===== src/rtl/io_bus_master_if.sv =====
// Command, response and device-side signals of the 8-bit IO bus initiator.
// master: the io_bus_master itself; slave: the command source plus the IO devices.
interface io_bus_master_if #(
    parameter int unsigned DATA_WIDTH    = 8,
    parameter int unsigned ADDRESS_WIDTH = 16
);
    logic                     cmd_valid;
    logic                     cmd_ready;
    logic                     cmd_write;
    logic [ADDRESS_WIDTH-1:0] cmd_addr;
    logic [DATA_WIDTH-1:0]    cmd_wdata;

    logic                     rsp_valid;
    logic [DATA_WIDTH-1:0]    rsp_rdata;
    logic                     rsp_err;

    logic [ADDRESS_WIDTH-1:0] io_addr;
    logic [DATA_WIDTH-1:0]    io_wdata;
    logic [DATA_WIDTH-1:0]    io_rdata;
    logic                     rd_n;
    logic                     wr_n;
    logic                     io_ready;

    logic                     int_n;
    logic                     irq;

    modport master (
        input  cmd_valid, cmd_write, cmd_addr, cmd_wdata,
        input  io_rdata, io_ready, int_n,
        output cmd_ready, rsp_valid, rsp_rdata, rsp_err,
        output io_addr, io_wdata, rd_n, wr_n, irq
    );

    modport slave (
        output cmd_valid, cmd_write, cmd_addr, cmd_wdata,
        output io_rdata, io_ready, int_n,
        input  cmd_ready, rsp_valid, rsp_rdata, rsp_err,
        input  io_addr, io_wdata, rd_n, wr_n, irq
    );
endinterface


===== src/rtl/io_bus_master.sv =====
// IO bus initiator: one command at a time through T1-T2-T3-[TW]-T4, plus int_n synchroniser.
// Define IO_MASTER_TIMEOUT_EN to abort stalled cycles after TIMEOUT_CYCLES not-ready cycles.
module io_bus_master #(
    parameter int unsigned DATA_WIDTH      = 8,
    parameter int unsigned ADDRESS_WIDTH   = 16,
    parameter int unsigned TIMEOUT_CYCLES  = 16,
    parameter int unsigned IRQ_SYNC_STAGES = 2
) (
    input logic            clk,
    input logic            rst_n,
    io_bus_master_if.master bus
);

    if (IRQ_SYNC_STAGES < 2) begin : gen_bad_sync
        $error("IRQ_SYNC_STAGES must be at least 2");
    end
    if (TIMEOUT_CYCLES < 1) begin : gen_bad_timeout
        $error("TIMEOUT_CYCLES must be at least 1");
    end

    typedef enum logic [2:0] {
        StIdle,
        StT1,
        StT2,
        StT3,
        StTw,
        StT4
    } state_e;

    state_e                   state_q, state_d;
    logic                     op_write_q, op_write_d;
    logic [ADDRESS_WIDTH-1:0] io_addr_q, io_addr_d;
    logic [DATA_WIDTH-1:0]    io_wdata_q, io_wdata_d;
    logic [DATA_WIDTH-1:0]    rsp_rdata_q, rsp_rdata_d;
    logic                     rsp_valid_q, rsp_valid_d;
    logic                     rd_n_q, rd_n_d;
    logic                     wr_n_q, wr_n_d;
    logic [IRQ_SYNC_STAGES-1:0] sync_q, sync_d;
    logic                     strobe_phase;

`ifdef IO_MASTER_TIMEOUT_EN
    localparam int unsigned CntW = $clog2(TIMEOUT_CYCLES + 1);

    logic [CntW-1:0] tmo_cnt_q, tmo_cnt_d;
    logic [CntW-1:0] tmo_cnt_inc;
    logic            rsp_err_q, rsp_err_d;

    assign tmo_cnt_inc = tmo_cnt_q + CntW'(1);
`endif

    // Next-state, command capture and response data.
    always_comb begin
        state_d     = state_q;
        op_write_d  = op_write_q;
        io_addr_d   = io_addr_q;
        io_wdata_d  = io_wdata_q;
        rsp_rdata_d = rsp_rdata_q;
`ifdef IO_MASTER_TIMEOUT_EN
        tmo_cnt_d   = tmo_cnt_q;
        rsp_err_d   = 1'b0;
`endif

        unique case (state_q)
            StIdle: begin
                if (bus.cmd_valid) begin
                    op_write_d = bus.cmd_write;
                    io_addr_d  = bus.cmd_addr;
                    io_wdata_d = bus.cmd_wdata;
                    state_d    = StT1;
                end
            end
            StT1: state_d = StT2;
            StT2: begin
                state_d = StT3;
`ifdef IO_MASTER_TIMEOUT_EN
                tmo_cnt_d = '0;
`endif
            end
            StT3, StTw: begin
                if (bus.io_ready) begin
                    if (!op_write_q) begin
                        rsp_rdata_d = bus.io_rdata;
                    end
                    state_d = StT4;
                end else begin
`ifdef IO_MASTER_TIMEOUT_EN
                    // A ready seen on the same edge takes priority over the abort.
                    if (tmo_cnt_inc == CntW'(TIMEOUT_CYCLES)) begin
                        rsp_err_d   = 1'b1;
                        rsp_rdata_d = '1;
                        state_d     = StT4;
                    end else begin
                        tmo_cnt_d = tmo_cnt_inc;
                        state_d   = StTw;
                    end
`else
                    state_d = StTw;
`endif
                end
            end
            StT4:    state_d = StIdle;
            default: state_d = StIdle;
        endcase
    end

    // Strobes and the response pulse are registered from the next state so the
    // device-facing lines come straight off flops.
    always_comb begin
        strobe_phase = (state_d == StT2) || (state_d == StT3) || (state_d == StTw);
        rd_n_d       = !strobe_phase;
        wr_n_d       = !(strobe_phase && op_write_d);
        rsp_valid_d  = (state_d == StT4);
        sync_d       = {sync_q[IRQ_SYNC_STAGES-2:0], ~bus.int_n};
    end

    always_ff @(posedge clk or negedge rst_n) begin
        if (!rst_n) begin
            state_q     <= StIdle;
            op_write_q  <= 1'b0;
            io_addr_q   <= '0;
            io_wdata_q  <= '0;
            rsp_rdata_q <= '0;
            rsp_valid_q <= 1'b0;
            rd_n_q      <= 1'b1;
            wr_n_q      <= 1'b1;
            sync_q      <= '0;
        end else begin
            state_q     <= state_d;
            op_write_q  <= op_write_d;
            io_addr_q   <= io_addr_d;
            io_wdata_q  <= io_wdata_d;
            rsp_rdata_q <= rsp_rdata_d;
            rsp_valid_q <= rsp_valid_d;
            rd_n_q      <= rd_n_d;
            wr_n_q      <= wr_n_d;
            sync_q      <= sync_d;
        end
    end

`ifdef IO_MASTER_TIMEOUT_EN
    always_ff @(posedge clk or negedge rst_n) begin
        if (!rst_n) begin
            tmo_cnt_q <= '0;
            rsp_err_q <= 1'b0;
        end else begin
            tmo_cnt_q <= tmo_cnt_d;
            rsp_err_q <= rsp_err_d;
        end
    end

    assign bus.rsp_err = rsp_err_q;
`else
    assign bus.rsp_err = 1'b0;
`endif

    assign bus.cmd_ready = (state_q == StIdle);
    assign bus.rsp_valid = rsp_valid_q;
    assign bus.rsp_rdata = rsp_rdata_q;
    assign bus.io_addr   = io_addr_q;
    assign bus.io_wdata  = io_wdata_q;
    assign bus.rd_n      = rd_n_q;
    assign bus.wr_n      = wr_n_q;
    assign bus.irq       = sync_q[IRQ_SYNC_STAGES-1];

`ifndef SYNTHESIS
    // Devices qualify writes with both strobes low, so wr_n alone must never be low.
    assert property (@(posedge clk) disable iff (!rst_n) !wr_n_q |-> !rd_n_q);
    assert property (@(posedge clk) disable iff (!rst_n) rsp_valid_q |-> (state_q == StT4));
`endif

endmodule


===== src/flat_wrapper.sv =====
// flat-port wrapper written by rule: the top's interface ports become plain ports
module io_bus_master_flat 
#(
    parameter int unsigned DATA_WIDTH      = 8,
    parameter int unsigned ADDRESS_WIDTH   = 16,
    parameter int unsigned TIMEOUT_CYCLES  = 16,
    parameter int unsigned IRQ_SYNC_STAGES = 2
)
  (clk, rst_n, bus_cmd_valid, bus_cmd_write, bus_cmd_addr, bus_cmd_wdata, bus_io_rdata, bus_io_ready, bus_int_n, bus_cmd_ready, bus_rsp_valid, bus_rsp_rdata, bus_rsp_err, bus_io_addr, bus_io_wdata, bus_rd_n, bus_wr_n, bus_irq);
  io_bus_master_if #(.DATA_WIDTH(DATA_WIDTH), .ADDRESS_WIDTH(ADDRESS_WIDTH)) bus_i ();
  input logic clk;
  input logic rst_n;
  input wire logic [$bits(bus_i.cmd_valid)-1:0] bus_cmd_valid;
  input wire logic [$bits(bus_i.cmd_write)-1:0] bus_cmd_write;
  input wire logic [$bits(bus_i.cmd_addr)-1:0] bus_cmd_addr;
  input wire logic [$bits(bus_i.cmd_wdata)-1:0] bus_cmd_wdata;
  input wire logic [$bits(bus_i.io_rdata)-1:0] bus_io_rdata;
  input wire logic [$bits(bus_i.io_ready)-1:0] bus_io_ready;
  input wire logic [$bits(bus_i.int_n)-1:0] bus_int_n;
  output wire logic [$bits(bus_i.cmd_ready)-1:0] bus_cmd_ready;
  output wire logic [$bits(bus_i.rsp_valid)-1:0] bus_rsp_valid;
  output wire logic [$bits(bus_i.rsp_rdata)-1:0] bus_rsp_rdata;
  output wire logic [$bits(bus_i.rsp_err)-1:0] bus_rsp_err;
  output wire logic [$bits(bus_i.io_addr)-1:0] bus_io_addr;
  output wire logic [$bits(bus_i.io_wdata)-1:0] bus_io_wdata;
  output wire logic [$bits(bus_i.rd_n)-1:0] bus_rd_n;
  output wire logic [$bits(bus_i.wr_n)-1:0] bus_wr_n;
  output wire logic [$bits(bus_i.irq)-1:0] bus_irq;
  assign bus_i.cmd_valid = bus_cmd_valid;
  assign bus_i.cmd_write = bus_cmd_write;
  assign bus_i.cmd_addr = bus_cmd_addr;
  assign bus_i.cmd_wdata = bus_cmd_wdata;
  assign bus_i.io_rdata = bus_io_rdata;
  assign bus_i.io_ready = bus_io_ready;
  assign bus_i.int_n = bus_int_n;
  assign bus_cmd_ready = bus_i.cmd_ready;
  assign bus_rsp_valid = bus_i.rsp_valid;
  assign bus_rsp_rdata = bus_i.rsp_rdata;
  assign bus_rsp_err = bus_i.rsp_err;
  assign bus_io_addr = bus_i.io_addr;
  assign bus_io_wdata = bus_i.io_wdata;
  assign bus_rd_n = bus_i.rd_n;
  assign bus_wr_n = bus_i.wr_n;
  assign bus_irq = bus_i.irq;
  io_bus_master #(.DATA_WIDTH(DATA_WIDTH), .ADDRESS_WIDTH(ADDRESS_WIDTH), .TIMEOUT_CYCLES(TIMEOUT_CYCLES), .IRQ_SYNC_STAGES(IRQ_SYNC_STAGES)) u_core (.clk(clk), .rst_n(rst_n), .bus(bus_i));
endmodule

===== config.mk =====
export PLATFORM = asap7
export DESIGN_NAME = io_bus_master_flat
export DESIGN_NICKNAME = d
export VERILOG_FILES = /design/src/rtl/io_bus_master_if.sv /design/src/rtl/io_bus_master.sv /design/src/flat_wrapper.sv
export SDC_FILE = /design/constraint.sdc
export NUM_CORES = 1
export LEC_CHECK = 0
export ABC_AREA = 1
export CORE_MARGIN = 2.5
export CORE_UTILIZATION = 58
export CORNER = TC
export CTS_CLUSTER_DIAMETER = 30
export CTS_CLUSTER_SIZE = 10
export DETAILED_ROUTE_END_ITERATION = 16
export DONT_BUFFER_PORTS = 1
export GPL_TIMING_DRIVEN = 0
export MAX_ROUTING_LAYER = M5
export PLACE_DENSITY = 0.76
export SLEW_MARGIN = 0
export SYNTH_ARGS = -nofsm -noshare
export SYNTH_HDL_FRONTEND = slang
export SYNTH_SLANG_ARGS = --single-unit

===== constraint.sdc =====
# times in ps, capacitances in fF
create_clock -name clk -period 340 [get_ports clk]
set_clock_uncertainty 5 [all_clocks]
set_input_delay 17 -clock clk [delete_from_list [all_inputs] [get_ports clk]]
set_output_delay 17 -clock clk [all_outputs]
set_load 10 [all_outputs]

==> flow_summary.ini, run 1 <==
[outcome]
status = finished, violations left
violations = hold timing

[synth]
syn-cell-area_um2 = 29.2
synth_top_area_frac = 0.533
synth_largest_area_cell = DFFASRHQNx1
ys_seq_area_frac = 0.533
netlist_instances = 195
ys_ff_latch = 41
yosys_warnings = 1
synth_cell_types = 21
synth_area_leaders = DFFASRHQNx1 (53%), AND3x1 (7.2%), AO21x2 (7.0%)
avgSynthCellArea_um2 = 0.150

[global_route]
grt_overflow = 0
grt_pass1_vias = 2111
grt_pass1_wl_mm = 1.10
grt_usage = 0.0767
grt_max_degree = 42

[setup_path]
crit_type = reg2reg
r2r_cells = 7
rr_endpoint = u_core.bus.io_addr[0]
reg2reg_slack_ps = 79
arrival_ps = 294
endpoint = u_core.bus.io_addr[0]
worstPathMaxFanout = 10
crit_path_start = u_core.state_q[2]
r2r_start = u_core.state_q[2]
critPathLaunchType = register
critPathCaptureType = register
crit_required_ps = 373

[timing]
holdWs_ps = -1.89
tns_ps = 0
setup_violations = 0
max-slew-margin-rel = 0.423
rsz0062_at_grt = false
fmax_mhz = 3830
layout_setup_ws_ps = 78.6
period_minus_slack_ps = 261
final.period_utilization = 0.769
finalHoldViolCount = 1
tightest_slew_ps = 185
finalMaxSlewViolations = 0

[cts]
cts.sinks = 41
htree_num_levels = 2
cts_buffers = 5
root_buffer = BUFx2
clkLatencyLatePin_ps = 53
cts_tree = built
max-clock-path-buffers = 2
cts_hold_buffers = 84
postCtsSetupRepairBufs = 0
cts_resized = 0
path_clk_slew_ps = 37

[routing]
drt_pass1_iterations = 4
drt-initial-drc-count = 48
num_vias = 2192
post_drt_wl_per_cell_um = 1.88
m2Wirelength_um = 206
routed_wl_um = 714
vias_per_cell = 5.77
wl_m4_um = 116
wl_m3_um = 312
drtAntennaViolNets = 0
route.detailed.drc = 0

[worst_hold_path]
hold_class = in2async

[floorplan]
rows = 25
start_util = 0.615
num_io_pins = 76
core_area_um2 = 47.4
die_h_um = 12.1
die-area_um2 = 146
die_w_um = 12.1

[placement]
post-place-ws_ps = 105
dp_hpwl_um = 495
port_buffers = 0
gp_congestion = 0.560

[power]
combPwrFrac = 0.628
p_leak_nw = 27.1
internal_power_mw = 0.423
seqPwrFrac = 0.274
swShare = 0.527
power_switching_mw = 0.471
clockPowerShare = 0.098
p_per_area_nw_per_um2 = 22600
ir_drop_mv = 5.36

[cells_and_area]
nets = 367
area_delta_synth_final_pct = 35.6
drive_gt1_frac = 0.403
num_antenna_cells = 0

[run]
drv_cap = 0
## placed cells by master, fill, tap and decap left out
master,Yosys,layout
TIELOx1,1,1
BUFx10,0,2
INVx1,42,42
NOR2x1,5,5
OAI21x1,12,12
DFFASRHQNx1,41,41
TIEHIx1,1,41
BUFx4f,1,1
BUFx6f,5,5
AO21x1,5,5
INVx2,1,1
BUFx3,3,3
NOR3x1,3,3
AO21x2,20,20
NOR2x2,1,1
BUFx2,4,97
NAND3x1,10,10
AND3x1,24,24
AOI21x1,3,3
NAND2x1,10,10
INVx3,1,1
NAND2x2,2,2
## cells in the mapped netlist
cell         count
AND3x1          24
AO21x1           5
AO21x2          20
AOI21x1          3
BUFx2            4
BUFx3            3
BUFx4f           1
BUFx6f           5
DFFASRHQNx1     41
INVx1           42
INVx2            1
INVx3            1
NAND2x1         10
NAND2x2          2
NAND3x1         10
NOR2x1           5
NOR2x2           1
NOR3x1           3
OAI21x1         12
TIEHIx1          1
TIELOx1          1
## routing by layer
metal  global-route usage  vias up  share of wire
M7                      -        -              0
M6                      -        0              0
M5                 0.0368        0           0.11
M4                 0.0390       49           0.16
M3                  0.111      194           0.44
M2                  0.105     1121           0.29
M1                      -      828              -
## worst max-delay path: stages (launching register included)
cell and delay, ps:
DFFASRHQNx1 61, BUFx3 31, INVx3 16, NOR2x2 29, BUFx6f 34, AND3x1 32
BUFx2 19, AO21x2 15
## through the flow
stage | power (mW) | utilization | instances | instance area, µm² | hold slack (ps)
2_1_floorplan | 0.726 | - | 235 | 30.9 | -14.7
3_3_place_gp | 0.758 | 0.683 | 285 | 32.4 | -8.04
3_5_place_dp | 0.761 | 0.683 | 285 | 32.4 | -7.99
4_1_cts | 0.895 | 0.830 | 377 | 39.3 | 1.84
5_1_grt | 0.922 | 0.835 | 380 | 39.6 | 0.0194
6_report | 0.894 | 0.835 | 380 | 39.6 | -1.89
## cell families (layout without fill, tap and decap cells)
| logic type | count (synthesis) | in the layout | synth area share |
|---|---|---|---|
| buf+inv | 57 | 152 | 0.116 |
| simple gates | 55 | 55 | 0.204 |
| flops | 41 | 41 | 0.533 |
| compound gates | 40 | 40 | 0.145 |
| other cells | 2 | 42 | 0.00300 |
## power groups by stage
stage | logic, mW | registers, mW | clock network, mW
after global placement | 0.509 | 0.249 | 0
after CTS | 0.562 | 0.245 | 0.0879
after floorplan | 0.478 | 0.248 | 0
final | 0.561 | 0.245 | 0.0876
after global routing | 0.582 | 0.248 | 0.0920
after detailed placement | 0.512 | 0.250 | 0
## worst min-delay path by stage
stage	start	endpoint	slack, ps	cells past startpoint
finish	rst_n	u_core.bus.io_addr[1]	-2	2
CTS	bus_cmd_wdata[3]	u_core.bus.io_wdata[3]	2	4
detailed placement	rst_n	u_core.bus.io_addr[0]	-8	0
global route	bus_cmd_addr[5]	u_core.bus.io_addr[5]	0.02	4
floorplan	rst_n	u_core.bus.rd_n	-15	0
global placement	rst_n	u_core.bus.io_addr[0]	-8	0
## cell type report
cell class,count,area [µm²]
Tie cell,42,1.84
Fill cell,224,7.83
Multi-Input combinational cell,95,10.2
Inverter,44,1.97
Buffer,13,1.40
Clock buffer,8,0.846
Tap cell,50,1.46
Timing Repair Buffer,87,6.34
Sequential cell,41,15.5
## registers in the layout (all words and copies together) (netlist names)
| register | count |
|---|---|
| u_core.bus.wr_n | 1 |
| u_core.state_q | 3 |
| u_core.bus.io_wdata | 8 |
| u_core.op_write_q | 1 |
| u_core.sync_q | 2 |
| u_core.bus.rd_n | 1 |
| u_core.bus.rsp_valid | 1 |
| u_core.bus.rsp_rdata | 8 |
| u_core.bus.io_addr | 16 |
Note: power is estimated with default switching activity, not from simulation.
==> inputs of run 2 (changes only) <==
--- a/config.mk
+++ b/config.mk
@@ -7,7 +7,7 @@
 export LEC_CHECK = 0
 export ABC_AREA = 1
 export CORE_MARGIN = 2.5
-export CORE_UTILIZATION = 58
+export CORE_UTILIZATION = 56
 export CORNER = TC
 export CTS_CLUSTER_DIAMETER = 30
 export CTS_CLUSTER_SIZE = 10
@@ -15,7 +15,7 @@
 export DONT_BUFFER_PORTS = 1
 export GPL_TIMING_DRIVEN = 0
 export MAX_ROUTING_LAYER = M5
-export PLACE_DENSITY = 0.76
+export PLACE_DENSITY = 0.77
 export SLEW_MARGIN = 0
 export SYNTH_ARGS = -nofsm -noshare
 export SYNTH_HDL_FRONTEND = slang
==> constraint.sdc (replaced) <==
# times in ps, capacitances in fF
create_clock -name clk -period 210 [get_ports clk]
set_clock_uncertainty 5 [all_clocks]
set_input_delay 10.5 -clock clk [delete_from_list [all_inputs] [get_ports clk]]
set_output_delay 10.5 -clock clk [all_outputs]
set_load 10 [all_outputs]
==> run 2 against run 1 <==
  * The flow finishes with violations (setup timing)
  * Count of clock-buffer cells in the layout is 2 lower
  * Sequential cell count stayed put
  * Die area is 2.1% higher
  * Largest cell class unchanged
  * Highest routed layer unchanged
==> flow_summary.ini, run 2 (synthesized netlist as in run 1, its figures left out) <==
[timing]
finalMaxSlewViolations = 0
max-slew-margin-rel = 0.615
tightest_slew_ps = 123
final.period_utilization = 1.14
rsz0062_at_grt = true
finalHoldViolCount = 0
setup_violations = 38
period_minus_slack_ps = 239
layout_setup_ws_ps = -29.1
holdWs_ps = 2.64
fmax_mhz = 4180

[cts]
htree_num_levels = 2
cts_buffers = 5
path_clk_slew_ps = 40
max-clock-path-buffers = 2
cts_tree = built
root_buffer = BUFx2
clkLatencyLatePin_ps = 55
cts.sinks = 41

[setup_path]
worst-path-buf-inv = 2
worstPathCellList = BUFx6f, NAND2x2, NOR2x2, BUFx12f
critPathSlowestCell = DFFASRHQNx1
cp_slowest_stage_delay_ps = 69
crit_type = reg2out
critPathCaptureType = primary output
critPathLaunchType = register
crit_required_ps = 195
cp_top_family = flip-flops
worstPathMaxFanout = 8
arrival_ps = 224

[worst_hold_path]
hold_class = in2reg

[routing]
vias_per_cell = 6.15
routed_wl_um = 920
drt-initial-drc-count = 108
post_drt_wl_per_cell_um = 2.19
num_vias = 2590
route.detailed.drc = 0
drtAntennaViolNets = 0
drt_pass1_iterations = 2

[cells_and_area]
nets = 409
largest_register_ffs = 16
n_fill_cell = 145
multi_input_area_um2 = 10.2
area_delta_synth_final_pct = 48.0
num_antenna_cells = 0
drive_gt1_frac = 0.474
mostFrequentLayoutCell = BUFx2
seq_area_um2 = 15.5
layout_common_cells = BUFx2 (125), INVx1 (41), DFFASRHQNx1 (41), TIEHIx1 (41), AND3x1 (24)

[power]
total_power_mw = 1.49
p_per_area_nw_per_um2 = 34500
ir_drop_mv = 8.67
p_leak_nw = 29.8

[run]
drv_cap = 0

[floorplan]
start_util = 0.606
die_w_um = 12.2
die-area_um2 = 149
num_io_pins = 76
core_area_um2 = 48.1
die_h_um = 12.2
rows = 25

[global_route]
grt_max_degree = 29
grt_overflow = 0
grt_pass1_wl_mm = 1.28
grt_usage = 0.0886
grt_pass1_vias = 2355

[outcome]
violations = setup timing
status = finished, violations left

[placement]
port_buffers = 0
gp_congestion = 0.566
dp_hpwl_um = 507
run 2: what timing repair did:
action | 4_1_cts | 5_1_grt
gates cloned | 2 | 0
setup endpoints to repair | 34 | 39
endpoints found under the hold margin | 79 | 13
setup buffers | 11 | 1
hold buffers | 101 | 15
resized for setup | 12 | 1
pin swaps | 6 | 12
run 2: report_power, final:
group	total, mW	switching (mW)	internal, mW
Combinational	0.966	0.687	0.279
Sequential	0.403	0.0367	0.366
Clock	0.121	0.0743	0.0463
Total	1.49	0.798	0.691
run 2: final timing paths:
kind	depth (start not counted)	slack [ps]	endpoint	from
setup / recovery	4	-29	bus_cmd_ready	u_core.state_q[1]
hold / removal	5	3	u_core.bus.rsp_rdata[5]	bus_io_rdata[5]
setup reg to reg	6	-29	u_core.bus.io_addr[5]	u_core.state_q[1]
hold reg to reg	1	43	u_core.sync_q[1]	u_core.sync_q[0]
max in group asynchronous	7	92	u_core.sync_q[0]	rst_n
min in group asynchronous	6	18	u_core.bus.wr_n	rst_n
run 2: final cells by class:
class | count | share of cell area
multi-input cells | 95 | 0.237
well taps | 50 | 0.0338
clock inverters | 1 | 0.00169
repair buffers | 130 | 0.231
inverters | 44 | 0.0459
clock buffers | 6 | 0.0132
tie cells | 42 | 0.0426
plain buffers | 12 | 0.0345
flip-flops and latches | 41 | 0.360
run 2: tightest hold or removal path, cell delays in order:
cell     delay [ps]
BUFx2            15
BUFx2            17
BUFx2            19
NAND3x1          14
NAND2x1           9
run 2: per-layer routing:
metal  routed length, µm  track usage  vias to the layer above
M1                     -            -                      911
M4                   148       0.0441                       65
M3                   463        0.145                      263
M2                   225        0.112                     1351
M7                     0            -                        -
M5                    83       0.0320                        0
M6                     0            -                        0
run 2: metrics by stage:
| stage | TNS (ps) | cell area [µm²] | setup slack, ps | util | cells |
|---|---|---|---|---|---|
| after floorplan | -297 | 30.9 | -11.2 | - | 235 |
| after global placement | -620 | 32.4 | -24.0 | 0.673 | 285 |
| after detailed placement | -679 | 32.4 | -25.8 | 0.673 | 285 |
| after CTS | -560 | 42.1 | -22.8 | 0.875 | 406 |
| after global routing | -1077 | 43.2 | -34.9 | 0.897 | 421 |
| final | -897 | 43.2 | -29.1 | 0.897 | 421 |
==> inputs of run 3 (changes only) <==
==> constraint.sdc (replaced) <==
# times in ps, capacitances in fF
create_clock -name clk -period 190 [get_ports clk]
set_clock_uncertainty 5 [all_clocks]
set_input_delay 9.5 -clock clk [delete_from_list [all_inputs] [get_ports clk]]
set_output_delay 9.5 -clock clk [all_outputs]
set_load 10 [all_outputs]
==> run 3 against run 2 <==
  * The run still ends with setup timing unresolved
  * First-iteration DRC count increased by 26%
  * Critical path depth increased by 2
  * Sequential cell count unchanged
  * Wire length increased by 12%
  * Global-route usage increased by 0.46 points
  * Sequential share of layout area decreased by 1.1 points
  * Register-to-register slack got worse by 23 ps
  * Sequential power increased by 15%
  * Via count increased by 4.4%
  * Largest cell class unchanged
==> flow_summary.ini, run 3 (synthesized netlist as in run 1, its figures left out) <==
[outcome]
status = finished, violations left
violations = setup timing

[setup_path]
crit_type = reg2reg
cp_slowest_stage_delay_ps = 69
cp_top_family = simple AND/OR/NAND/NOR gates
r2r_cells = 6
critPathSlowestCell = DFFASRHQNx1
reg2reg_slack_ps = -52
critPathCaptureType = register
worstPathCellList = BUFx6f, NAND2x2, NOR2x2, NAND2x2, BUFx6f, AO21x2
worst-path-buf-inv = 2
arrival_ps = 278
worstPathMaxFanout = 6
rr_endpoint = u_core.bus.io_addr[14]
crit_required_ps = 226
critPathLaunchType = register
r2r_start = u_core.state_q[0]

[timing]
finalMaxSlewViolations = 0
final.period_utilization = 1.27
rsz0062_at_grt = true
setup_violations = 39
tightest_slew_ps = 178
period_minus_slack_ps = 242
fmax_mhz = 4140
max-slew-margin-rel = 0.444
tns_ps = -1745
finalHoldViolCount = 0
layout_setup_ws_ps = -51.8

[placement]
gp_congestion = 0.546
placed_cell_area_um2 = 32.4
port_buffers = 0
dp_hpwl_um = 501
numPlacedInstances = 285
post-place-ws_ps = -45.5

[floorplan]
core_area_um2 = 48.1
start_util = 0.606
num_io_pins = 76
die_h_um = 12.2
die_w_um = 12.2
die-area_um2 = 149
rows = 25

[routing]
drt-initial-drc-count = 136
m2Wirelength_um = 252
drt_pass1_iterations = 6
routed_wl_mm = 1.03
route.detailed.drc = 0
post_drt_wl_per_cell_um = 2.40
wl_m4_um = 173
vias_per_cell = 6.32
wl_m3_um = 517
drtAntennaViolNets = 0
num_vias = 2703

[cts]
htree_num_levels = 2
max-clock-path-buffers = 2
root_buffer = BUFx2
cts.sinks = 41
path_clk_slew_ps = 47
cts_tree = built
cts_buffers = 5
clkLatencyLatePin_ps = 58

[global_route]
grt_max_degree = 40
grt_usage = 0.0931
grt_pass1_wl_mm = 1.33
grt_overflow = 0
grt_pass1_vias = 2445

[power]
p_leak_nw = 32.0
p_per_area_nw_per_um2 = 38700
ir_drop_mv = 9.80

[cells_and_area]
final_cells = 428
finalInstanceArea_um2 = 44.5
area_delta_synth_final_pct = 52.5
n_fill_cell = 140
num_antenna_cells = 0
nets = 415
drive_gt1_frac = 0.574
mostFrequentLayoutCell = BUFx2
layout_common_cells = BUFx2 (127), DFFASRHQNx1 (41), TIEHIx1 (41)
largest_register_ffs = 16

[worst_hold_path]
holdPathEnd = u_core.bus.rsp_rdata[6]
holdPathStages = 5
hold_path_startpoint = bus_io_rdata[6]
hold_class = in2reg

[run]
drv_cap = 0
-- run 3: cell count changes in the layout (fill, tap and decap cells not counted) --
cell	previous run	this run
BUFx10	1	0
BUFx2	125	127
BUFx3	9	7
BUFx4f	1	2
BUFx6f	10	15
INVx1	41	7
INVx2	2	36
INVx3	2	1
INVx4	0	2
INVx5	0	1
-- run 3: tightest hold or removal path: stages --
cell and delay, ps:
BUFx2 15, BUFx2 17, BUFx2 18, NAND3x1 14
NAND2x1 9
-- run 3: per-stage QoR --
stage / power, mW / util / hold WS, ps
floorplan: 1.30 / - / -22.2
global placement: 1.36 / 0.673 / -16.0
detailed placement: 1.36 / 0.673 / -16.2
CTS: 1.64 / 0.887 / -23.8
global route: 1.76 / 0.924 / 1.04
finish: 1.72 / 0.924 / 0.428
-- run 3: where the power goes --
part | internal [mW] | switching, mW | total, mW | leakage (nW)
Combinational | 0.342 | 0.783 | 1.12 | 24.4
Sequential | 0.404 | 0.0613 | 0.465 | 6.96
Clock | 0.0354 | 0.0971 | 0.133 | 0.648
Total | 0.781 | 0.941 | 1.72 | 32.0
-- run 3: repair_timing --
action	4_1_cts	5_1_grt
setup buffers	13	1
pin swaps	12	4
cloned	2	1
endpoints found under the setup margin	56	55
gates resized for setup	28	23
hold buffers	102	16
hold endpoints to repair	79	14
-- run 3: final cells by class --
class / instances / area, µm² / area share
plain buffers: 13 / 1.63 / 0.0367
clock buffers: 5 / 0.365 / 0.00820
clock inverters: 3 / 0.262 / 0.00590
inverters: 44 / 2.49 / 0.0561
multi-input cells: 95 / 10.2 / 0.230
flip-flops and latches: 41 / 15.5 / 0.350
well taps: 50 / 1.46 / 0.0328
tie cells: 42 / 1.84 / 0.0413
repair buffers: 135 / 10.7 / 0.240
-- run 3: per-layer routing --
| metal | vias up | share of wire | track usage |
|---|---|---|---|
| M6 | 0 | 0 | - |
| M1 | 924 | - | - |
| M3 | 309 | 0.50 | 0.152 |
| M5 | 0 | 0.081 | 0.0355 |
| M2 | 1406 | 0.25 | 0.120 |
| M4 | 64 | 0.17 | 0.0428 |
| M7 | - | 0 | - |
-- run 3: how the worst max path moves through the flow --
stage | start | to | slack, ps | depth (start not counted)
2_1_floorplan | u_core.state_q[1] | u_core.bus.io_addr[0] | -31 | 6
3_3_place_gp | u_core.state_q[1] | u_core.bus.io_addr[15] | -45 | 6
3_5_place_dp | u_core.state_q[2] | u_core.bus.rsp_rdata[7] | -45 | 6
4_1_cts | u_core.state_q[0] | bus_cmd_ready | -41 | 4
5_1_grt | u_core.state_q[0] | u_core.bus.rsp_rdata[3] | -55 | 8
6_report | u_core.state_q[0] | u_core.bus.io_addr[14] | -52 | 6
